`config.mk`:
```
export PLATFORM = ihp-sg13g2
export DESIGN_NAME = fetch_unit
export DESIGN_NICKNAME = d
export VERILOG_FILES = /design/src/rtl/fetch_pkg.sv /design/src/rtl/fetch_credit_ctr.sv /design/src/rtl/fetch_unit.sv
export SDC_FILE = /design/constraint.sdc
export NUM_CORES = 1
export LEC_CHECK = 0
export ABC_AREA = 1
export BUFFER_PORTS_ARGS = -buffer_cell sg13g2_buf_1
export CORE_MARGIN = 20
export CORE_UTILIZATION = 53
export CTS_CLUSTER_SIZE = 5
export DETAILED_ROUTE_END_ITERATION = 16
export PLACE_DENSITY_LB_ADDON = 0.08
export SYNTH_ARGS = -nofsm -noshare
export SYNTH_HDL_FRONTEND = slang
export SYNTH_SLANG_ARGS = --single-unit
export TNS_END_PERCENT = 30
```
`constraint.sdc`:
```
create_clock -name clk -period 3.5 [get_ports clk]
set_clock_uncertainty 0.2 [all_clocks]
set_input_delay 0.35 -clock clk [delete_from_list [all_inputs] [get_ports clk]]
set_output_delay 0.35 -clock clk [all_outputs]
set_load 0.02 [all_outputs]
```
`src/rtl/fetch_pkg.sv`:
```
// Shared types and address helpers for the instruction fetch stage.
package fetch_pkg;

    typedef enum logic {
        RUN  = 1'b0,
        HALT = 1'b1
    } fetch_state_t;

    localparam int INST_BYTES = 4;
    localparam int PC_MAX_W   = 64;

    // Callers truncate the result to their own width, so the increment wraps naturally.
    function automatic logic [PC_MAX_W-1:0] next_pc(input logic [PC_MAX_W-1:0] pc);
        return pc + PC_MAX_W'(INST_BYTES);
    endfunction

    function automatic logic [PC_MAX_W-1:0] align_pc(input logic [PC_MAX_W-1:0] pc);
        return pc & ~PC_MAX_W'(INST_BYTES - 1);
    endfunction

endpackage

```
`src/rtl/fetch_credit_ctr.sv`:
```
// Buffer-occupancy, in-flight and squash counters that gate instruction fetch issue.
module fetch_credit_ctr #(
    parameter int BUFFER_DEPTH    = 8,
    parameter int MAX_OUTSTANDING = 4
) (
    input  logic clk,
    input  logic rst_n,
    input  logic run,
    input  logic redirect,
    input  logic req_fire,
    input  logic rsp_valid,
    input  logic buf_write,
    input  logic buf_rd_fire,
    output logic can_issue,
    output logic drop_rsp
);

    localparam int CNT_W = $clog2(BUFFER_DEPTH) + 1;

    logic [CNT_W-1:0] occ_q, outstanding_q, discard_q;
    logic [CNT_W-1:0] occ_d, outstanding_d, discard_d;
    logic [CNT_W:0]   credit_used;

    // A request may only go out if its response is guaranteed a buffer slot.
    assign credit_used = {1'b0, occ_q} + {1'b0, outstanding_q};
    assign can_issue   = run
                      && (credit_used < (CNT_W+1)'(BUFFER_DEPTH))
                      && (outstanding_q < CNT_W'(MAX_OUTSTANDING));
    assign drop_rsp    = (discard_q != '0);

    always_comb begin
        outstanding_d = outstanding_q + CNT_W'(req_fire) - CNT_W'(rsp_valid);
        occ_d         = occ_q + CNT_W'(buf_write) - CNT_W'(buf_rd_fire);
        discard_d     = (rsp_valid && drop_rsp) ? discard_q - CNT_W'(1) : discard_q;
        if (redirect) begin
            occ_d = '0;
            // Every response still in flight after this edge belongs to the old stream,
            // which keeps back-to-back redirects from double counting.
            if (rsp_valid && (outstanding_q != '0))
                discard_d = outstanding_q - CNT_W'(1);
            else
                discard_d = outstanding_q;
        end
    end

    always_ff @(posedge clk or negedge rst_n) begin
        if (!rst_n) begin
            occ_q         <= '0;
            outstanding_q <= '0;
            discard_q     <= '0;
        end else begin
            occ_q         <= occ_d;
            outstanding_q <= outstanding_d;
            discard_q     <= discard_d;
        end
    end

    a_rsp_has_req: assert property (@(posedge clk) disable iff (!rst_n)
        rsp_valid |-> (outstanding_q != '0));

endmodule

```
`src/rtl/fetch_unit.sv`:
```
// Instruction fetch: PC sequencing, imem request/response handshake, fault halt and redirect.
module fetch_unit
    import fetch_pkg::*;
#(
    parameter int                    INST_WIDTH      = 32,
    parameter int                    BUFFER_DEPTH    = 8,
    parameter int                    MAX_OUTSTANDING = 4,
    parameter logic [INST_WIDTH-1:0] RESET_PC        = '0
) (
    input  logic                  clk,
    input  logic                  rst_n,
    input  logic                  redirect_valid,
    input  logic [INST_WIDTH-1:0] redirect_pc,
    output logic                  imem_req_valid,
    input  logic                  imem_req_ready,
    output logic [INST_WIDTH-1:0] imem_req_addr,
    input  logic                  imem_rsp_valid,
    input  logic [INST_WIDTH-1:0] imem_rsp_data,
    input  logic                  imem_rsp_err,
    output logic                  buf_write_en,
    output logic [INST_WIDTH-1:0] buf_data_in,
    input  logic                  buf_rd_fire,
    output logic                  buf_flush,
    output logic                  fetch_fault,
    output logic [INST_WIDTH-1:0] fault_pc
);

    fetch_state_t          state_q, state_d;
    logic [INST_WIDTH-1:0] pc_q, rsp_pc_q, fault_pc_q;
    logic [INST_WIDTH-1:0] pc_inc, rsp_pc_inc, redirect_pc_aligned;
    logic                  flush_q;
    logic                  can_issue, drop_rsp;
    logic                  req_fire, rsp_live, rsp_fault;

    assign pc_inc              = INST_WIDTH'(next_pc(PC_MAX_W'(pc_q)));
    assign rsp_pc_inc          = INST_WIDTH'(next_pc(PC_MAX_W'(rsp_pc_q)));
    assign redirect_pc_aligned = INST_WIDTH'(align_pc(PC_MAX_W'(redirect_pc)));

    assign req_fire  = imem_req_valid && imem_req_ready;
    assign rsp_live  = imem_rsp_valid && !drop_rsp;
    assign rsp_fault = rsp_live && imem_rsp_err && (state_q == RUN) && !redirect_valid;

    fetch_credit_ctr #(
        .BUFFER_DEPTH    (BUFFER_DEPTH),
        .MAX_OUTSTANDING (MAX_OUTSTANDING)
    ) u_credit (
        .clk         (clk),
        .rst_n       (rst_n),
        .run         (state_q == RUN),
        .redirect    (redirect_valid),
        .req_fire    (req_fire),
        .rsp_valid   (imem_rsp_valid),
        .buf_write   (buf_write_en),
        .buf_rd_fire (buf_rd_fire),
        .can_issue   (can_issue),
        .drop_rsp    (drop_rsp)
    );

    always_ff @(posedge clk or negedge rst_n) begin
        if (!rst_n) state_q <= RUN;
        else        state_q <= state_d;
    end

    always_comb begin
        state_d = state_q;
        if (redirect_valid)
            state_d = RUN;
        else if (rsp_fault)
            state_d = HALT;
    end

    // Gated by rst_n so nothing leaks to imem or the buffer while reset is held.
    always_comb begin
        imem_req_valid = rst_n && can_issue && !redirect_valid;
        buf_write_en   = rst_n && rsp_live && !imem_rsp_err
                      && (state_q == RUN) && !redirect_valid;
        fetch_fault    = (state_q == HALT);
    end

    always_ff @(posedge clk or negedge rst_n) begin
        if (!rst_n) begin
            pc_q       <= RESET_PC;
            rsp_pc_q   <= RESET_PC;
            fault_pc_q <= '0;
            flush_q    <= 1'b0;
        end else begin
            flush_q <= redirect_valid;
            if (redirect_valid) begin
                pc_q     <= redirect_pc_aligned;
                rsp_pc_q <= redirect_pc_aligned;
            end else begin
                if (req_fire)  pc_q       <= pc_inc;
                if (rsp_live)  rsp_pc_q   <= rsp_pc_inc;
                if (rsp_fault) fault_pc_q <= rsp_pc_q;
            end
        end
    end

    assign imem_req_addr = pc_q;
    assign buf_data_in   = imem_rsp_data;
    assign buf_flush     = flush_q;
    assign fault_pc      = fault_pc_q;

endmodule

```
`ihp-sg13g2_excerpts/config.mk`:
```
# Some lines of ihp-sg13g2/config.mk
# A value set with ?= is a default, which the design's own settings replace.
export DONT_USE_CELLS += \
sg13g2_lgcp_1 \
sg13g2_sighold \
sg13g2_slgcp_1 \
sg13g2_dfrbp_2
export IO_PLACER_V ?= Metal2
export IO_PLACER_H ?= Metal3
export CORE_MARGIN ?= 17.5
export PLACE_DENSITY ?= 0.65
export MIN_ROUTING_LAYER    ?= Metal2
export MAX_ROUTING_LAYER    ?= Metal5
```
`ihp-sg13g2_excerpts/tech.lef`:
```
# Some lines of ihp-sg13g2/lef/sg13g2_tech.lef
LAYER Metal2
  TYPE ROUTING ;
  DIRECTION VERTICAL ;
  PITCH 0.48 ;
  WIDTH 0.20 ;
END Metal2
LAYER Metal3
  TYPE ROUTING ;
  DIRECTION HORIZONTAL ;
  PITCH 0.42 ;
  WIDTH 0.20 ;
END Metal3
LAYER Metal4
  TYPE ROUTING ;
  DIRECTION VERTICAL ;
  PITCH 0.48 ;
  WIDTH 0.20 ;
END Metal4
LAYER Metal5
  TYPE ROUTING ;
  DIRECTION HORIZONTAL ;
  PITCH 0.42 ;
  WIDTH 0.20 ;
END Metal5
# Some lines of ihp-sg13g2/lef/sg13g2_stdcell.lef
SITE CoreSite
  CLASS CORE ;
  SIZE 0.48 BY 3.78 ;
END CoreSite
```
`ihp-sg13g2_excerpts/setRC.tcl`:
```
# Some lines of ihp-sg13g2/setRC.tcl
# Resistance in kohm and capacitance in pF, per um of wire. Final timing uses extracted values instead.
set_layer_rc -layer Metal2 -resistance 2.53519E-03 -capacitance 1.69121E-04
set_layer_rc -layer Metal3 -resistance 1.54329E-03 -capacitance 1.82832E-04
set_layer_rc -layer Metal4 -resistance 6.31424E-04 -capacitance 1.66454E-04
set_layer_rc -layer Metal5 -resistance 6.84051E-04 -capacitance 8.57431E-05
set_wire_rc -signal -resistance 2.07259E-03 -capacitance 1.73072E-04
set_wire_rc -clock -resistance 2.48603E-03 -capacitance 1.44812E-04
```
`ihp-sg13g2_excerpts/cells.lib`:
```
/* Excerpt of the cell library that the flow read, with its values unchanged. Cells: for some kinds
   of gate, the type with the most total area after synthesis (run 1). Some cells of the worst setup
   path after layout (run 1) are included. Some of that path's arcs have their delay table, in full.
   The other tables are samples, cut to their first index points. Other cells, attributes and tables
   are omitted. */
/* ihp-sg13g2/lib/sg13g2_stdcell_typ_1p20V_25C.lib */
library (sg13g2_stdcell_typ_1p20V_25C) {
  delay_model : table_lookup;
  capacitive_load_unit (1,pf);
  leakage_power_unit : "1pW";
  time_unit : "1ns";
  voltage_unit : "1V";
  nom_temperature : 25;
  nom_voltage : 1.2;
  operating_conditions (sg13g2_stdcell_typ_1p20V_25C) {
    process : 1;
    temperature : 25;
    voltage : 1.2;
  }
  lu_table_template (TIMING_DELAY_7x7ds1) {
    variable_1 : input_net_transition;
    variable_2 : total_output_net_capacitance;
  }
  power_lut_template (passive_POWER_7x1ds1) {
    variable_1 : input_transition_time;
  }
  cell (sg13g2_a22oi_1) {
    area : 10.8486;
    cell_leakage_power : 138.865;
    pin (Y) {
      direction : "output";
      function : "!((A1*A2)+(B1*B2))";
    }
    pin (A1) {
      direction : "input";
      capacitance : 0.00310361;
    }
    pin (A2) {
      direction : "input";
      capacitance : 0.00309569;
    }
    pin (B1) {
      direction : "input";
      capacitance : 0.00303787;
    }
    pin (B2) {
      direction : "input";
      capacitance : 0.00301539;
    }
  }
  cell (sg13g2_dfrbpq_1) {
    area : 48.9888;
    cell_leakage_power : 510.516;
    pin (Q) {
      direction : "output";
      function : "IQ";
    }
    pin (CLK) {
      direction : "input";
      capacitance : 0.00276968;
      internal_power () {
        rise_power (passive_POWER_7x1ds1) {
          index_1 ("0.0186, 0.0966");
          values ( \
            "0.0110468, 0.0106605" \
          );
        }
      }
    }
    pin (D) {
      direction : "input";
      capacitance : 0.00141962;
    }
    pin (RESET_B) {
      direction : "input";
      capacitance : 0.00508666;
    }
    ff (IQ,IQN) {
      clear : "RESET_B'";
      clocked_on : "CLK";
      next_state : "D";
    }
  }
  cell (sg13g2_nand2_1) {
    area : 7.2576;
    cell_leakage_power : 81.2456;
    pin (Y) {
      direction : "output";
      function : "!(A*B)";
      timing () {
        related_pin : "A";
        timing_sense : negative_unate;
        timing_type : combinational;
        cell_fall (TIMING_DELAY_7x7ds1) {
          index_1 ("0.0186, 0.0966, 0.174, 0.3294, 0.6408, 1.263, 2.5074");
          index_2 ("0.001, 0.0234, 0.039, 0.0648, 0.108, 0.18, 0.3");
          values ( \
            "0.0301493, 0.124142, 0.187883, 0.29313, 0.469409, 0.762919, 1.25192", \
            "0.0529312, 0.165599, 0.230177, 0.335584, 0.511926, 0.805905, 1.2946", \
            "0.0657727, 0.201198, 0.27019, 0.377409, 0.55381, 0.84744, 1.33675", \
            "0.083334, 0.257155, 0.338092, 0.455491, 0.636576, 0.930417, 1.41947", \
            "0.108238, 0.339725, 0.442995, 0.58445, 0.789091, 1.09727, 1.58804", \
            "0.142924, 0.458353, 0.594399, 0.778627, 1.03151, 1.38982, 1.91688", \
            "0.191579, 0.617376, 0.80621, 1.05328, 1.38733, 1.84044, 2.47157" \
          );
        }
      }
    }
    pin (A) {
      direction : "input";
      capacitance : 0.00288593;
    }
    pin (B) {
      direction : "input";
      capacitance : 0.00297812;
    }
  }
  cell (sg13g2_nor3_1) {
    area : 9.072;
    pin (Y) {
      direction : "output";
      function : "!(A+B+C)";
      timing () {
        related_pin : "C";
        timing_sense : negative_unate;
        timing_type : combinational;
        cell_rise (TIMING_DELAY_7x7ds1) {
          index_1 ("0.0186, 0.0966, 0.174, 0.3294, 0.6408, 1.263, 2.5074");
          index_2 ("0.001, 0.0234, 0.039, 0.0648, 0.108, 0.18, 0.3");
          values ( \
            "0.05497, 0.255903, 0.392517, 0.618077, 0.995398, 1.62475, 2.67217", \
            "0.079928, 0.28532, 0.42247, 0.648649, 1.02742, 1.6559, 2.70405", \
            "0.0963977, 0.315647, 0.452484, 0.678887, 1.0568, 1.68655, 2.73439", \
            "0.11943, 0.375461, 0.516709, 0.74326, 1.12112, 1.75048, 2.79877", \
            "0.152682, 0.473243, 0.633798, 0.873176, 1.25466, 1.88333, 2.93113", \
            "0.200094, 0.611651, 0.809913, 1.09075, 1.50509, 2.14683, 3.19143", \
            "0.268871, 0.802406, 1.05985, 1.41127, 1.91209, 2.6306, 3.7215" \
          );
        }
      }
    }
    pin (A) {
      direction : "input";
      capacitance : 0.00301098;
    }
    pin (B) {
      direction : "input";
      capacitance : 0.00302226;
    }
    pin (C) {
      direction : "input";
      capacitance : 0.00289876;
    }
  }
  cell (sg13g2_o21ai_1) {
    area : 9.072;
    cell_leakage_power : 126.64;
    pin (Y) {
      direction : "output";
      function : "!((A1+A2)*B1)";
    }
    pin (A1) {
      direction : "input";
      capacitance : 0.00337155;
    }
    pin (A2) {
      direction : "input";
      capacitance : 0.0033406;
    }
    pin (B1) {
      direction : "input";
      capacitance : 0.00320963;
    }
  }
}
```
# After elaboration in Yosys (flattened, before gate mapping)
# Cells that the tools add are included.
# word_totals
regBits	110
latchBits	0
ramBits	0
rom_bits	0
inputBits	71
output_inout_bits	100
elab_cells	56
n_memories	0
# classes
n_addsub	9
n_mul	0
div	0
n_lt_le_gt_ge	2
eq_ne	0
n_shift	0
n_mux	10
n_bitwise	2
n_reduce_logical	25
# ops
cell	n
32-bit 2-to-1 mux	4
32-bit by 3-bit adder with 32-bit output (second input constant)	2
4-bit 2-to-1 mux	4
1-bit logical AND	15
4-bit by 1-bit adder with 4-bit output	2
2-bit nonzero test	4
4-bit nonzero test	2
4-bit by 1-bit subtractor with 4-bit output	2
4-bit by 1-bit subtractor with 4-bit output (second input constant)	2
4-bit by 4-bit adder with 5-bit output	1
5-bit by 4-bit < comparator with 1-bit output (second input constant)	1
4-bit by 3-bit < comparator with 1-bit output (second input constant)	1
1-bit zero test	3
1-bit 2-to-1 mux	2
1-bit inverter	2
2-bit AND reduction	1

# Longest topological paths before layout
# Gate-level depths: netlist (run 1).
# logic_depth
depth_word	10
depth_mapped	16
ltp_nobuf	16

# Cells and area by module
# A second synthesis (run 1) with hierarchy kept.
# hier_totals
hier_cells	699
area_unflattened_um2	10118.9
# by_module_without_submodules
module	n_inst	cells_per_inst	area_per_inst_um2	seq_area_each_um2
fetch_unit	1	596	8696.4	4507.0
fetch_credit_ctr	1	103	1422.5	587.9

# Least setup slack after synthesis (run 1)
# No wires, ideal clock.
# synth_path
path_type	flip-flop to flip-flop
startpoint	register pc_q[2] (netlist: imem_req_addr[2])
endpoint	register pc_q[31] (netlist: imem_req_addr[31])
setup_ns	0.119
arrival_time_ns	2.163
t_required_ns	3.181
path_slack_ns	1.019
stages_incl_launch_ff	15
path_buffers	0
synth_period_minus_slack_ns	2.481
cell_sequence	dfrbpq_1 nand3_1 nor3_1 nand4_1 nor3_2 nand4_1 nor3_2 nand4_1 nor3_1 nand4_1 nor3_1 nand4_1 a21oi_1 nand2_1 nand2_1
# synth_between
elab_chain_cells	3
# synth_lines
element	line	rtl
start, declared	fetch_unit.sv:29	logic [INST_WIDTH-1:0] pc_q, rsp_pc_q, fault_pc_q;
start signal, assigned	fetch_unit.sv:89	pc_q <= redirect_pc_aligned;
start signal, assigned	fetch_unit.sv:92	if (req_fire) pc_q <= pc_inc;
32-bit by 3-bit adder with 32-bit output	fetch_pkg.sv:14	return pc + PC_MAX_W'(INST_BYTES);
32-bit 2-to-1 mux	fetch_unit.sv:92	
32-bit 2-to-1 mux	fetch_unit.sv:88	if (redirect_valid) begin
# Every way passes these cells. The select of a mux whose other input is x is not followed.
# A chain may end at the register's enable or synchronous reset.

# Worst setup path in the final report (run 1)
# Same ends and word-level chain as after synthesis.

# The excerpt's cells in the synthesized netlist (run 1)
# synth_cell_usage
cell_type	n	area_um2
dfrbpq_1	104	5094.8
nand2_1	114	827.4
o21ai_1	63	571.5
a22oi_1	44	477.3
nor3_1	16	145.2
types not in the excerpt (21)	332	2872.2
total	673	9988.4

# Cell delays on the worst setup path of the routed design (run 1)
# Extracted parasitics: loads include the wires, and delays are computed at the effective capacitance, not at the whole load.
# layout_path_start
path_type	flip-flop to flip-flop
launch_clock_arrival_ns	0.3362
# layout_path_arcs
cell_type	arc	edges	wire_delay_in_ns	input_slew_ns	fanout	load_cap_pF	cell_delay_ns	t_out_ns
dfrbpq_1	CLK->Q	rise->rise	0.0000	0.0379	6	0.0259	0.2378	0.5740
nand3_1	A->Y	rise->fall	0.0004	0.1111	3	0.0136	0.1576	0.7320
nor3_1	C->Y	fall->rise	0.0001	0.1411	3	0.0144	0.2169	0.9490
nand4_1	A->Y	rise->fall	0.0001	0.2193	3	0.0172	0.2614	1.2105
nor3_2	C->Y	fall->rise	0.0002	0.2378	3	0.0152	0.1680	1.3786
nand4_1	A->Y	rise->fall	0.0001	0.1523	3	0.0199	0.2627	1.6414
nor3_2	C->Y	fall->rise	0.0003	0.2547	3	0.0178	0.1854	1.8272
nand4_1	A->Y	rise->fall	0.0002	0.1692	3	0.0174	0.2469	2.0742
nor3_1	C->Y	fall->rise	0.0002	0.2311	3	0.0130	0.2293	2.3037
nand4_1	A->Y	rise->fall	0.0002	0.2163	3	0.0115	0.2071	2.5110
nor3_1	C->Y	fall->rise	0.0001	0.1790	1	0.0060	0.1466	2.6577
nand4_1	A->Y	rise->fall	0.0001	0.1320	2	0.0087	0.1582	2.8160
a21oi_1	A1->Y	fall->rise	0.0000	0.1445	1	0.0034	0.0972	2.9133
nand2_1	A->Y	rise->fall	0.0000	0.0769	1	0.0033	0.0582	2.9715
nand2_1	A->Y	fall->rise	0.0000	0.0412	1	0.0041	0.0384	3.0099
# layout_capture
arrival_time_ns	3.0100
t_required_ns	3.5181
path_slack_ns	0.5081

==> results of run 1 <==
==> flip-flops by register name (all words and copies together) (netlist names) <==
name / flops
u_credit.occ_q: 4
fetch_fault: 1
buf_flush: 1
u_credit.discard_q: 4
u_credit.outstanding_q: 4
imem_req_addr: 30
rsp_pc_q: 30
fault_pc: 30
==> synth_stat cells <==
cell | n | area share, %
nand2_1 | 114 | 8.3
dfrbpq_1 | 104 | 51
inv_1 | 79 | 4.3
o21ai_1 | 63 | 5.7
buf_1 | 61 | 4.4
a22oi_1 | 44 | 4.8
nand3_1 | 40 | 3.6
a21oi_1 | 36 | 3.3
nor2_1 | 36 | 2.6
xnor2_1 | 23 | 3.3
nor3_1 | 16 | 1.5
nand4_1 | 13 | 1.4
nand2b_1 | 8 | 0.73
nor3_2 | 8 | 1.3
mux2_1 | 6 | 1.1
nand2_2 | 4 | 0.44
xor2_1 | 4 | 0.58
nor2b_1 | 3 | 0.27
a21o_1 | 2 | 0.25
and2_1 | 2 | 0.18
inv_2 | 2 | 0.15
buf_8 | 1 | 0.24
mux2_2 | 1 | 0.20
nor2_2 | 1 | 0.11
or3_1 | 1 | 0.13
tielo | 1 | 0.073
==> layer usage <==
metal	part of all wire, %	routed length [um]	global-route usage [%]	vias to the layer above
Metal5	0	0	0	-
Metal4	3.2	676	0.653	0
Metal3	48	10100	15.4	96
Metal2	49	10200	21.3	2181
Metal1	-	-	-	2521
==> final cells by class <==
cell class / instances / area share [%]
Tie cell: 4 / 0.261
Multi-Input combinational cell: 425 / 35.8
Clock inverter: 8 / 0.392
Timing Repair Buffer: 154 / 10.1
Sequential cell: 104 / 45.9
Inverter: 81 / 4.00
Clock buffer: 17 / 3.53
==> how the worst max path moves through the flow <==
| stage | from | end | slack (ns) |
|---|---|---|---|
| final | imem_req_addr[2] | imem_req_addr[31] | 0.51 |
| after global routing | imem_req_addr[2] | imem_req_addr[31] | 0.08 |
| after CTS | rsp_pc_q[3] | rsp_pc_q[29] | 0.57 |
| after detailed placement | imem_req_addr[2] | imem_req_addr[31] | 0.59 |
| after global placement | rsp_pc_q[3] | rsp_pc_q[31] | 0.69 |
| after floorplan | imem_req_addr[2] | imem_req_addr[31] | 1.02 |
==> cells by family after synthesis <==
kind of cell / Yosys count / synth area share (%)
AOI/OAI and AO/OA: 145 / 14.0
buffers and inverters: 143 / 9.12
and+or+nand+nor: 246 / 20.6
DFF: 104 / 51.0
muxes: 7 / 1.29
other: 1 / 0.0727
xor gates and xnor gates: 27 / 3.92
==> worst max-delay path: cells and delay by family (launching register included) <==
family           cells  cell delay, ns
AND/OR/NAND/NOR     13            2.36
flip-flops           1            0.24
AO/OA/AOI/OAI        1            0.10
==> report_power, final <==
part	total [mW]	switching, mW	internal, mW
clock network	0.652	0.299	0.352
logic	0.671	0.426	0.245
registers	2.11	0.129	1.98
total	3.44	0.854	2.58
==> metrics by stage <==
stage | cell area (um^2) | utilization [%] | setup slack (ns)
2_1_floorplan | 10000 | - | 1.02
3_3_place_gp | 10700 | 58.9 | 0.686
3_5_place_dp | 10700 | 58.9 | 0.595
4_1_cts | 11100 | 61.4 | 0.567
5_1_grt | 11100 | 61.4 | 0.0798
6_report | 11100 | 61.4 | 0.508
==> impl_metrics.csv, run 1 <==
group,metric,value,unit
worst_setup_path,crit_path_cell_chain,"nand3_1 -> nor3_1 -> nand4_1 -> nor3_2 -> nand4_1 -> nor3_2 -> nand4_1 -> nor3_1 -> nand4_1 -> nor3_1 -> nand4_1 -> a21oi_1 -> nand2_1 -> nand2_1",
die,horizontal_die_dimension,177,um
timing,final-max-slew-violation-count,0,
global_route,grt_antenna_before_repair,0,
worst_setup_path,reg_to_reg_critical_path_endpoint,"imem_req_addr[31]",
run_status,failed_checks,"max-fanout violations",
clocking,number_of_sinks_on_the_clock_net,104,
place,globalplace.congestion,0.547,
power_and_ir_drop,pwr_density_cell,309,nW/um^2
timing,setup_viol,0,
global_route,globalRoute.totalOverflow,0,
logic_synthesis,post_synth.cell_area_avg,14.8,um^2
timing,grt_setup_unrepaired,"false",
flow_run,cap_viol_max_count,0,
logic_synthesis,netlist_area,9990,um^2
finish,layout.area.seq,5090,um^2
hold_path,worstHoldPathType,"input port to flip-flop",
clocking,clock_tree.buffer_depth,2,
run_status,result_of_the_run,"complete, but fails checks",
logic_synthesis,synth.yosys.seq_area_share,51.0,%
worst_setup_path,timing.critical_path.required,3.52,ns
place,port_buffers,100,
power_and_ir_drop,total_power,3.44,mW
power_and_ir_drop,irDropWorstVdd,6.88,mV
worst_setup_path,worst_flop_to_flop_path_startpoint,"imem_req_addr[2]",
timing,worst_pin_slew,0.426,ns
drt,vias,4798,
drt,antenna_violating_nets_post_route,0,
timing,period_utilization,85.5,%
hold_path,min_from,"redirect_pc[11]",
finish,final-instance-count-excl-fill,793,
global_route,grt_pass1_wl,32700,um
clocking,cts-resized-gates,0,
finish,final_common_cell,"buf_1",
finish,multiInputGateArea,3980,um^2
worst_setup_path,timing.setup.critical_path_class,"flip-flop to flip-flop",
logic_synthesis,netlist_instances,673,
finish,final_cell_mix,"153 x buf_1, 114 x nand2_1, 104 x dfrbpq_1",
worst_setup_path,crit_path_start_kind,"flip-flop",
logic_synthesis,synth.ff_latch_count,104,
worst_setup_path,worst_setup_path_end_kind,"flip-flop",
finish,flow.area_growth_from_synthesis,11.2,%
timing,hold_ws,0.0293,ns
worst_setup_path,critical-path-slowest-cell,"nand4_1",
drt,wirelength,21000,um
timing,finalHoldViolations,0,
clocking,cts_tree,"done",
drt,drt_pass1_iterations,4,
die,floorplan.die_area,31400,um^2
drt,avgViaCountPerCell,6.05,
clocking,clkSlewWorstSetupHoldPaths,0.04,ns
clocking,cts_hold_repair.buffers,1,
global_route,gr_util_all_layers,9.17,%
finish,final.fill_count,973,
clocking,clk_latency,0.34,ns
worst_setup_path,critical-path-max-stage-delay,0.26,ns
global_route,grt_start_max_net_pins,17,
hold_path,hold-path-endpoint,"imem_req_addr[11]",
logic_synthesis,yosysWarnings,1,
finish,final_nets,858,
clocking,htree_num_levels,4,
worst_setup_path,timing.reg2reg.setup_slack,0.51,ns
drt,drt-initial-drc-count,195,
drt,post_drt_wl_per_cell,26.5,um
worst_setup_path,crit_path_frequent_cell,"nand4_1",
timing,period_minus_slack,2.99,ns
clocking,cts_setup_buffers,0,
worst_setup_path,cp_max_fo,6,
die,design.core.area,18100,um^2
timing,accumulated_negative_setup_slack,0,ns
power_and_ir_drop,p_leak,487,nW
finish,insertedDiodeCount,0,
timing,max_clock_freq,334,MHz
global_route,vias_in_the_first_global_route,5101,
die,standard_cell_rows,35,
clocking,numCtsBuffers,17,
place,dp_cells,767,
clocking,clockRootBuffer,"buf_4",
worst_setup_path,wp_data_arrival,3.01,ns
die,start_util,55.2,%
worst_setup_path,r2r_cells,14,
finish,drive_above_1_share,4.16,%
die,ioPinCount,171,
hold_path,worst_hold_path.num_cells,3,
die,die_h,177,um
die,num_tap_cells,0,
place,post-dp-hpwl,17000,um
logic_synthesis,netlist-cell-type-count,26,
timing,max_fanout_violation_count,1,
drt,post-route-drc-count,0,
timing,max_slew_margin,83.0,%
Note: power is estimated with default switching activity, not from simulation.
==> inputs of run 2 (changes only) <==
- CELL_PAD_IN_SITES_DETAIL_PLACEMENT: default -> 0
- CELL_PAD_IN_SITES_GLOBAL_PLACEMENT: default -> 1
- CORE_UTILIZATION: 53 -> 41
- PLACE_DENSITY_LB_ADDON: 0.08 -> 0.1
==> run 2 against run 1 <==
The run still ends with max-fanout violations unresolved. Clock-buffer cell count is the same. First-iteration DRC count shrank 12%. Clock power grew 61%. Register-to-register slack gained 0.05 ns. Total power grew 12%.
==> impl_metrics.csv, run 2 (synthesis gave the netlist of run 1 again) <==
group,metric,value,unit
drt,drt_pass1_iterations,4,
drt,drt-initial-drc-count,172,
timing,final-max-slew-violation-count,0,
die,num_tap_cells,0,
clocking,clkSlewWorstSetupHoldPaths,0.03,ns
worst_setup_path,worst_setup_path_end_kind,"flip-flop",
timing,worst_pin_slew,0.339,ns
die,start_util,42.5,%
clocking,clockRootBuffer,"buf_8",
worst_setup_path,cp_max_fo,4,
drt,wirelength,22000,um
finish,flow.area_growth_from_synthesis,14.5,%
global_route,vias_in_the_first_global_route,4974,
place,post-dp-hpwl,17800,um
global_route,grt_antenna_before_repair,0,
worst_setup_path,crit_path_frequent_cell,"nor3_2",
worst_setup_path,wp_data_arrival,2.93,ns
global_route,globalRoute.totalOverflow,0,
worst_setup_path,timing.setup.critical_path_class,"flip-flop to flip-flop",
finish,final_common_cell,"buf_1",
drt,post-route-drc-count,0,
drt,vias,4781,
hold_path,worst_hold_path.num_cells,3,
worst_setup_path,timing.critical_path.required,3.48,ns
global_route,gr_util_all_layers,7.68,%
die,design.core.area,23500,um^2
die,floorplan.die_area,38500,um^2
timing,hold_ws,0.0661,ns
worst_setup_path,critical-path-slowest-cell,"nand4_1",
finish,final.fill_count,1433,
clocking,htree_num_levels,4,
finish,final-instance-count-excl-fill,791,
clocking,cts_setup_buffers,0,
place,dp_cells,766,
worst_setup_path,crit_path_cell_chain,"nand2_2 -> nor3_2 -> nand4_1 -> nor3_2 -> nand4_1 -> nor3_2 -> nand4_1 -> nor3_2 -> nand3_1 -> nor3_2 -> nand3_1 -> nor3_2 -> nand2_2 -> nand2_2 -> nand3_1 -> nand2_1",
finish,final_nets,856,
timing,accumulated_negative_setup_slack,0,ns
timing,max_fanout_violation_count,1,
global_route,grt_pass1_wl,33700,um
finish,final_cell_mix,"152 x buf_1, 114 x nand2_1, 104 x dfrbpq_1",
die,die_h,196,um
place,globalplace.congestion,0.527,
finish,insertedDiodeCount,0,
timing,grt_setup_unrepaired,"false",
clocking,cts_hold_repair.buffers,0,
timing,max_clock_freq,339,MHz
clocking,clk_latency,0.30,ns
clocking,clock_tree.buffer_depth,2,
clocking,cts-resized-gates,0,
global_route,grt_start_max_net_pins,17,
drt,avgViaCountPerCell,6.04,
drt,antenna_violating_nets_post_route,0,
place,port_buffers,100,
timing,finalHoldViolations,0,
die,ioPinCount,171,
timing,max_slew_margin,86.5,%
drt,post_drt_wl_per_cell,27.8,um
clocking,number_of_sinks_on_the_clock_net,104,
timing,period_minus_slack,2.95,ns
finish,drive_above_1_share,4.17,%
timing,setup_viol,0,
worst_setup_path,r2r_cells,16,
die,standard_cell_rows,40,
hold_path,worstHoldPathType,"input port to flip-flop",
timing,period_utilization,84.2,%
run_status,result_of_the_run,"complete, but fails checks",
worst_setup_path,crit_path_start_kind,"flip-flop",
clocking,numCtsBuffers,17,
flow_run,cap_viol_max_count,0,
worst_setup_path,critical-path-max-stage-delay,0.29,ns
power_and_ir_drop,pwr_density_cell,335,nW/um^2
die,horizontal_die_dimension,196,um
power_and_ir_drop,p_leak,804,nW
run_status,failed_checks,"max-fanout violations",
power_and_ir_drop,irDropWorstVdd,3.16,mV
clocking,cts_tree,"done",
-- run 2: cell types whose count changed in the layout (fill, tap and decap cells not counted) --
cell	before	now
buf_16	0	16
buf_1	153	152
buf_8	16	1
dlygate4sd3_1	1	0
buf_4	1	0
-- run 2: cell type report --
cell class | count | area [um^2] | share of cell area (%)
repair buffers | 152 | 1100 | 9.64
multi-input cells | 425 | 3980 | 34.8
clock inverters | 8 | 43.5 | 0.381
clock buffers | 17 | 749 | 6.55
tie cells | 4 | 29.0 | 0.254
inverters | 81 | 445 | 3.89
flip-flops and latches | 104 | 5090 | 44.5
-- run 2: where the power goes --
part | total [mW] | switching [mW] | internal (mW)
clock network | 1.05 | 0.357 | 0.691
logic | 0.666 | 0.421 | 0.245
registers | 2.12 | 0.130 | 1.99
total | 3.83 | 0.908 | 2.92
-- run 2: per-stage QoR --
| step | worst slack, ns | cell area [um^2] | total power, mW | util (%) |
|---|---|---|---|---|
| 6_report | 0.554 | 11400 | 3.83 | 48.7 |
| 5_1_grt | 0.159 | 11400 | 4.00 | 48.7 |
| 4_1_cts | 0.562 | 11400 | 3.86 | 48.7 |
| 3_5_place_dp | 0.569 | 10600 | 2.81 | 45.3 |
| 3_3_place_gp | 0.636 | 10600 | 2.80 | 45.3 |
| 2_1_floorplan | 1.02 | 10000 | 2.57 | - |
-- run 2: worst max-delay path, delay by kind of cell, from the launching register on --
family | cells | cell delay [ns]
flip-flops | 1 | 0.23
AND/OR/NAND/NOR | 16 | 2.41
-- run 2: final timing paths --
check | start | to | slack, ns
setup / recovery | rsp_pc_q[3] | rsp_pc_q[31] | 0.55
hold reg to reg | fault_pc[20] | fault_pc[20] | 0.09
max in group asynchronous | rst_n | imem_req_addr[5] | 1.97
hold / removal | redirect_pc[12] | rsp_pc_q[12] | 0.07
min in group asynchronous | rst_n | fault_pc[25] | 0.18
setup reg to reg | rsp_pc_q[3] | rsp_pc_q[31] | 0.55
-- run 2: metal layers --
layer,wire length (um),share of wire (%),GRT usage [%],vias to the layer above
Metal5,0,0,0,-
Metal4,389,1.8,0.218,0
Metal3,11300,51,14.1,99
Metal2,10300,47,16.7,2159
Metal1,-,-,-,2523
==> inputs of run 3 (changes only) <==
- CORE_UTILIZATION: 41 -> 37
- clock period: 3.5 -> 2.7 ns (I/O delays scaled with it)
==> run 3 against run 2 <==
The flow still finishes with violations (max-fanout violations). First-iteration DRC count decreased by 28%. Total power grew 30%. Sequential power is 30% higher. Flip-flop and latch count stayed put. Core utilization down 2.5 points. Non-clock buffer count increased by 59. Clock power is 29% higher. Clock-buffer cell count did not move. Cell area increased by 4.9%. Highest routed layer unchanged.
==> impl_metrics.csv, run 3 (synthesis gave the netlist of run 1 again) <==
group,metric,value,unit
finish,insertedDiodeCount,0,
global_route,grt_antenna_before_repair,0,
worst_setup_path,timing.reg2reg.setup_slack,0.15,ns
die,start_util,38.4,%
place,port_buffers,100,
clocking,htree_num_levels,4,
drt,post-route-drc-count,0,
finish,flow.area_growth_from_synthesis,20.2,%
run_status,failed_checks,"max-fanout violations",
global_route,gr_util_all_layers,7.30,%
timing,finalHoldViolations,0,
hold_path,worstHoldPathType,"input port to flip-flop",
worst_setup_path,crit_path_frequent_cell,"nor3_2",
die,standard_cell_rows,42,
finish,fin_util,46.2,%
die,floorplan.die_area,41700,um^2
timing,layout_setup_ws,0.148,ns
finish,final.fill_count,1643,
finish,final_nets,915,
drt,drt_pass1_iterations,4,
die,num_tap_cells,0,
hold_path,worst_hold_path.num_cells,3,
worst_setup_path,wp_data_arrival,2.54,ns
power_and_ir_drop,pwr_density_cell,415,nW/um^2
global_route,grt_pass1_wl,34400,um
die,horizontal_die_dimension,204,um
worst_setup_path,reg_to_reg_critical_path_endpoint,"rsp_pc_q[31]",
drt,avgViaCountPerCell,5.90,
worst_setup_path,critical-path-max-stage-delay,0.22,ns
die,die_h,204,um
power_and_ir_drop,total_power,4.99,mW
clocking,clockRootBuffer,"buf_8",
finish,final-instance-count-excl-fill,850,
drt,drt-initial-drc-count,123,
hold_path,hold-path-endpoint,"imem_req_addr[10]",
worst_setup_path,critical-path-slowest-cell,"nand3_1",
clocking,numCtsBuffers,17,
hold_path,min_from,"redirect_pc[10]",
timing,period_utilization,94.5,%
place,post-dp-hpwl,18300,um
global_route,vias_in_the_first_global_route,5213,
power_and_ir_drop,p_leak,919,nW
clocking,clock_tree.buffer_depth,2,
power_and_ir_drop,irDropWorstVdd,9.54,mV
timing,grt_setup_unrepaired,"true",
die,ioPinCount,171,
worst_setup_path,worst_flop_to_flop_path_startpoint,"rsp_pc_q[2]",
drt,vias,5018,
timing,period_minus_slack,2.55,ns
worst_setup_path,crit_path_cell_chain,"nand2_2 -> nor3_2 -> nand4_1 -> nor3_2 -> nand4_1 -> nor3_2 -> nand4_1 -> nor3_2 -> nand3_1 -> nor3_2 -> nand3_1 -> nor3_2 -> nand2_2 -> nand2_2 -> nand3_1 -> nand2_1",
worst_setup_path,r2r_cells,16,
die,design.core.area,26000,um^2
run_status,result_of_the_run,"complete, but fails checks",
place,globalplace.congestion,0.541,
clocking,clk_latency,0.30,ns
global_route,globalRoute.totalOverflow,0,
timing,max_fanout_violation_count,1,
worst_setup_path,cp_max_fo,4,
place,post-place-ws,0.0302,ns
drt,post_drt_wl_per_cell,27.1,um
timing,max_slew_margin,82.6,%
place,dp_cells,779,
worst_setup_path,crit_path_start_kind,"flip-flop",
timing,accumulated_negative_setup_slack,0,ns
flow_run,cap_viol_max_count,0,
finish,drive_above_1_share,6.00,%
worst_setup_path,timing.setup.critical_path_class,"flip-flop to flip-flop",
finish,final_cell_mix,"201 x buf_1, 111 x nand2_1, 100 x dfrbpq_1",
worst_setup_path,timing.critical_path.required,2.68,ns
clocking,clkSlewWorstSetupHoldPaths,0.03,ns
global_route,grt_start_max_net_pins,17,
drt,antenna_violating_nets_post_route,0,
finish,final_common_cell,"buf_1",
timing,worst_pin_slew,0.437,ns
drt,wirelength,23100,um
timing,setup_viol,0,
clocking,number_of_sinks_on_the_clock_net,104,
worst_setup_path,worst_setup_path_end_kind,"flip-flop",
timing,final-max-slew-violation-count,0,
timing,max_clock_freq,392,MHz
clocking,cts_tree,"done",
-- run 3: cell count changes in the layout (fill, tap and decap cells not counted), sizes merged --
cell         change
dlygate4sd3      +7
buf             +52
-- run 3: worst max-delay path by stage --
| stage | slack, ns | depth (start not counted) | from | end |
|---|---|---|---|---|
| 6_report | 0.15 | 16 | rsp_pc_q[2] | rsp_pc_q[31] |
| 5_1_grt | -0.09 | 15 | rsp_pc_q[2] | rsp_pc_q[29] |
| 4_1_cts | 0.02 | 16 | imem_req_addr[2] | imem_req_addr[30] |
| 3_5_place_dp | 0.03 | 16 | imem_req_addr[2] | imem_req_addr[30] |
| 3_3_place_gp | 0.11 | 16 | imem_req_addr[5] | imem_req_addr[30] |
| 2_1_floorplan | 0.22 | 14 | imem_req_addr[2] | imem_req_addr[31] |
-- run 3: worst max-delay path: cells and delay by family, from the launching register on --
kind,cells,cell delay [ns]
flops,1,0.20
simple gates,16,2.04
-- run 3: layout make-up --
type / count / area [um^2] / share of cell area (%)
clock buffer: 17 / 749 / 6.24
clock inverter: 8 / 43.5 / 0.363
inverter: 81 / 446 / 3.72
multi-input combinational: 425 / 4040 / 33.6
sequential: 104 / 5100 / 42.5
tie: 4 / 29.0 / 0.242
timing repair buffer: 211 / 1600 / 13.3
-- run 3: routing by layer --
metal	share of wire [%]	global-route usage, %	routed length, um
Metal5	0	0	0
Metal4	1.8	0.148	407
Metal3	52	13.5	11900
Metal2	47	15.7	10800
-- run 3: power breakdown --
group,switching [mW],internal (mW),total [mW]
registers,0.168,2.58,2.75
clock network,0.456,0.896,1.35
logic,0.558,0.328,0.886
-- run 3: through the flow --
| step | hold WS (ns) | instance area [um^2] |
|---|---|---|
| after floorplan | 0.0780 | 10000 |
| after global placement | 0.0767 | 10700 |
| after detailed placement | 0.0807 | 10700 |
| after CTS | 0.00549 | 11700 |
| after global routing | 0.00237 | 12000 |
| final | 0.00429 | 12000 |
-- run 3: timing repair --
| item | in CTS | in global routing |
|---|---|---|
| hold buffers | 7 | 0 |
| hold endpoints to repair | 10 | 0 |
| gates resized for setup | 0 | 16 |
| setup buffers | 0 | 39 |
| setup endpoints to repair | 0 | 11 |
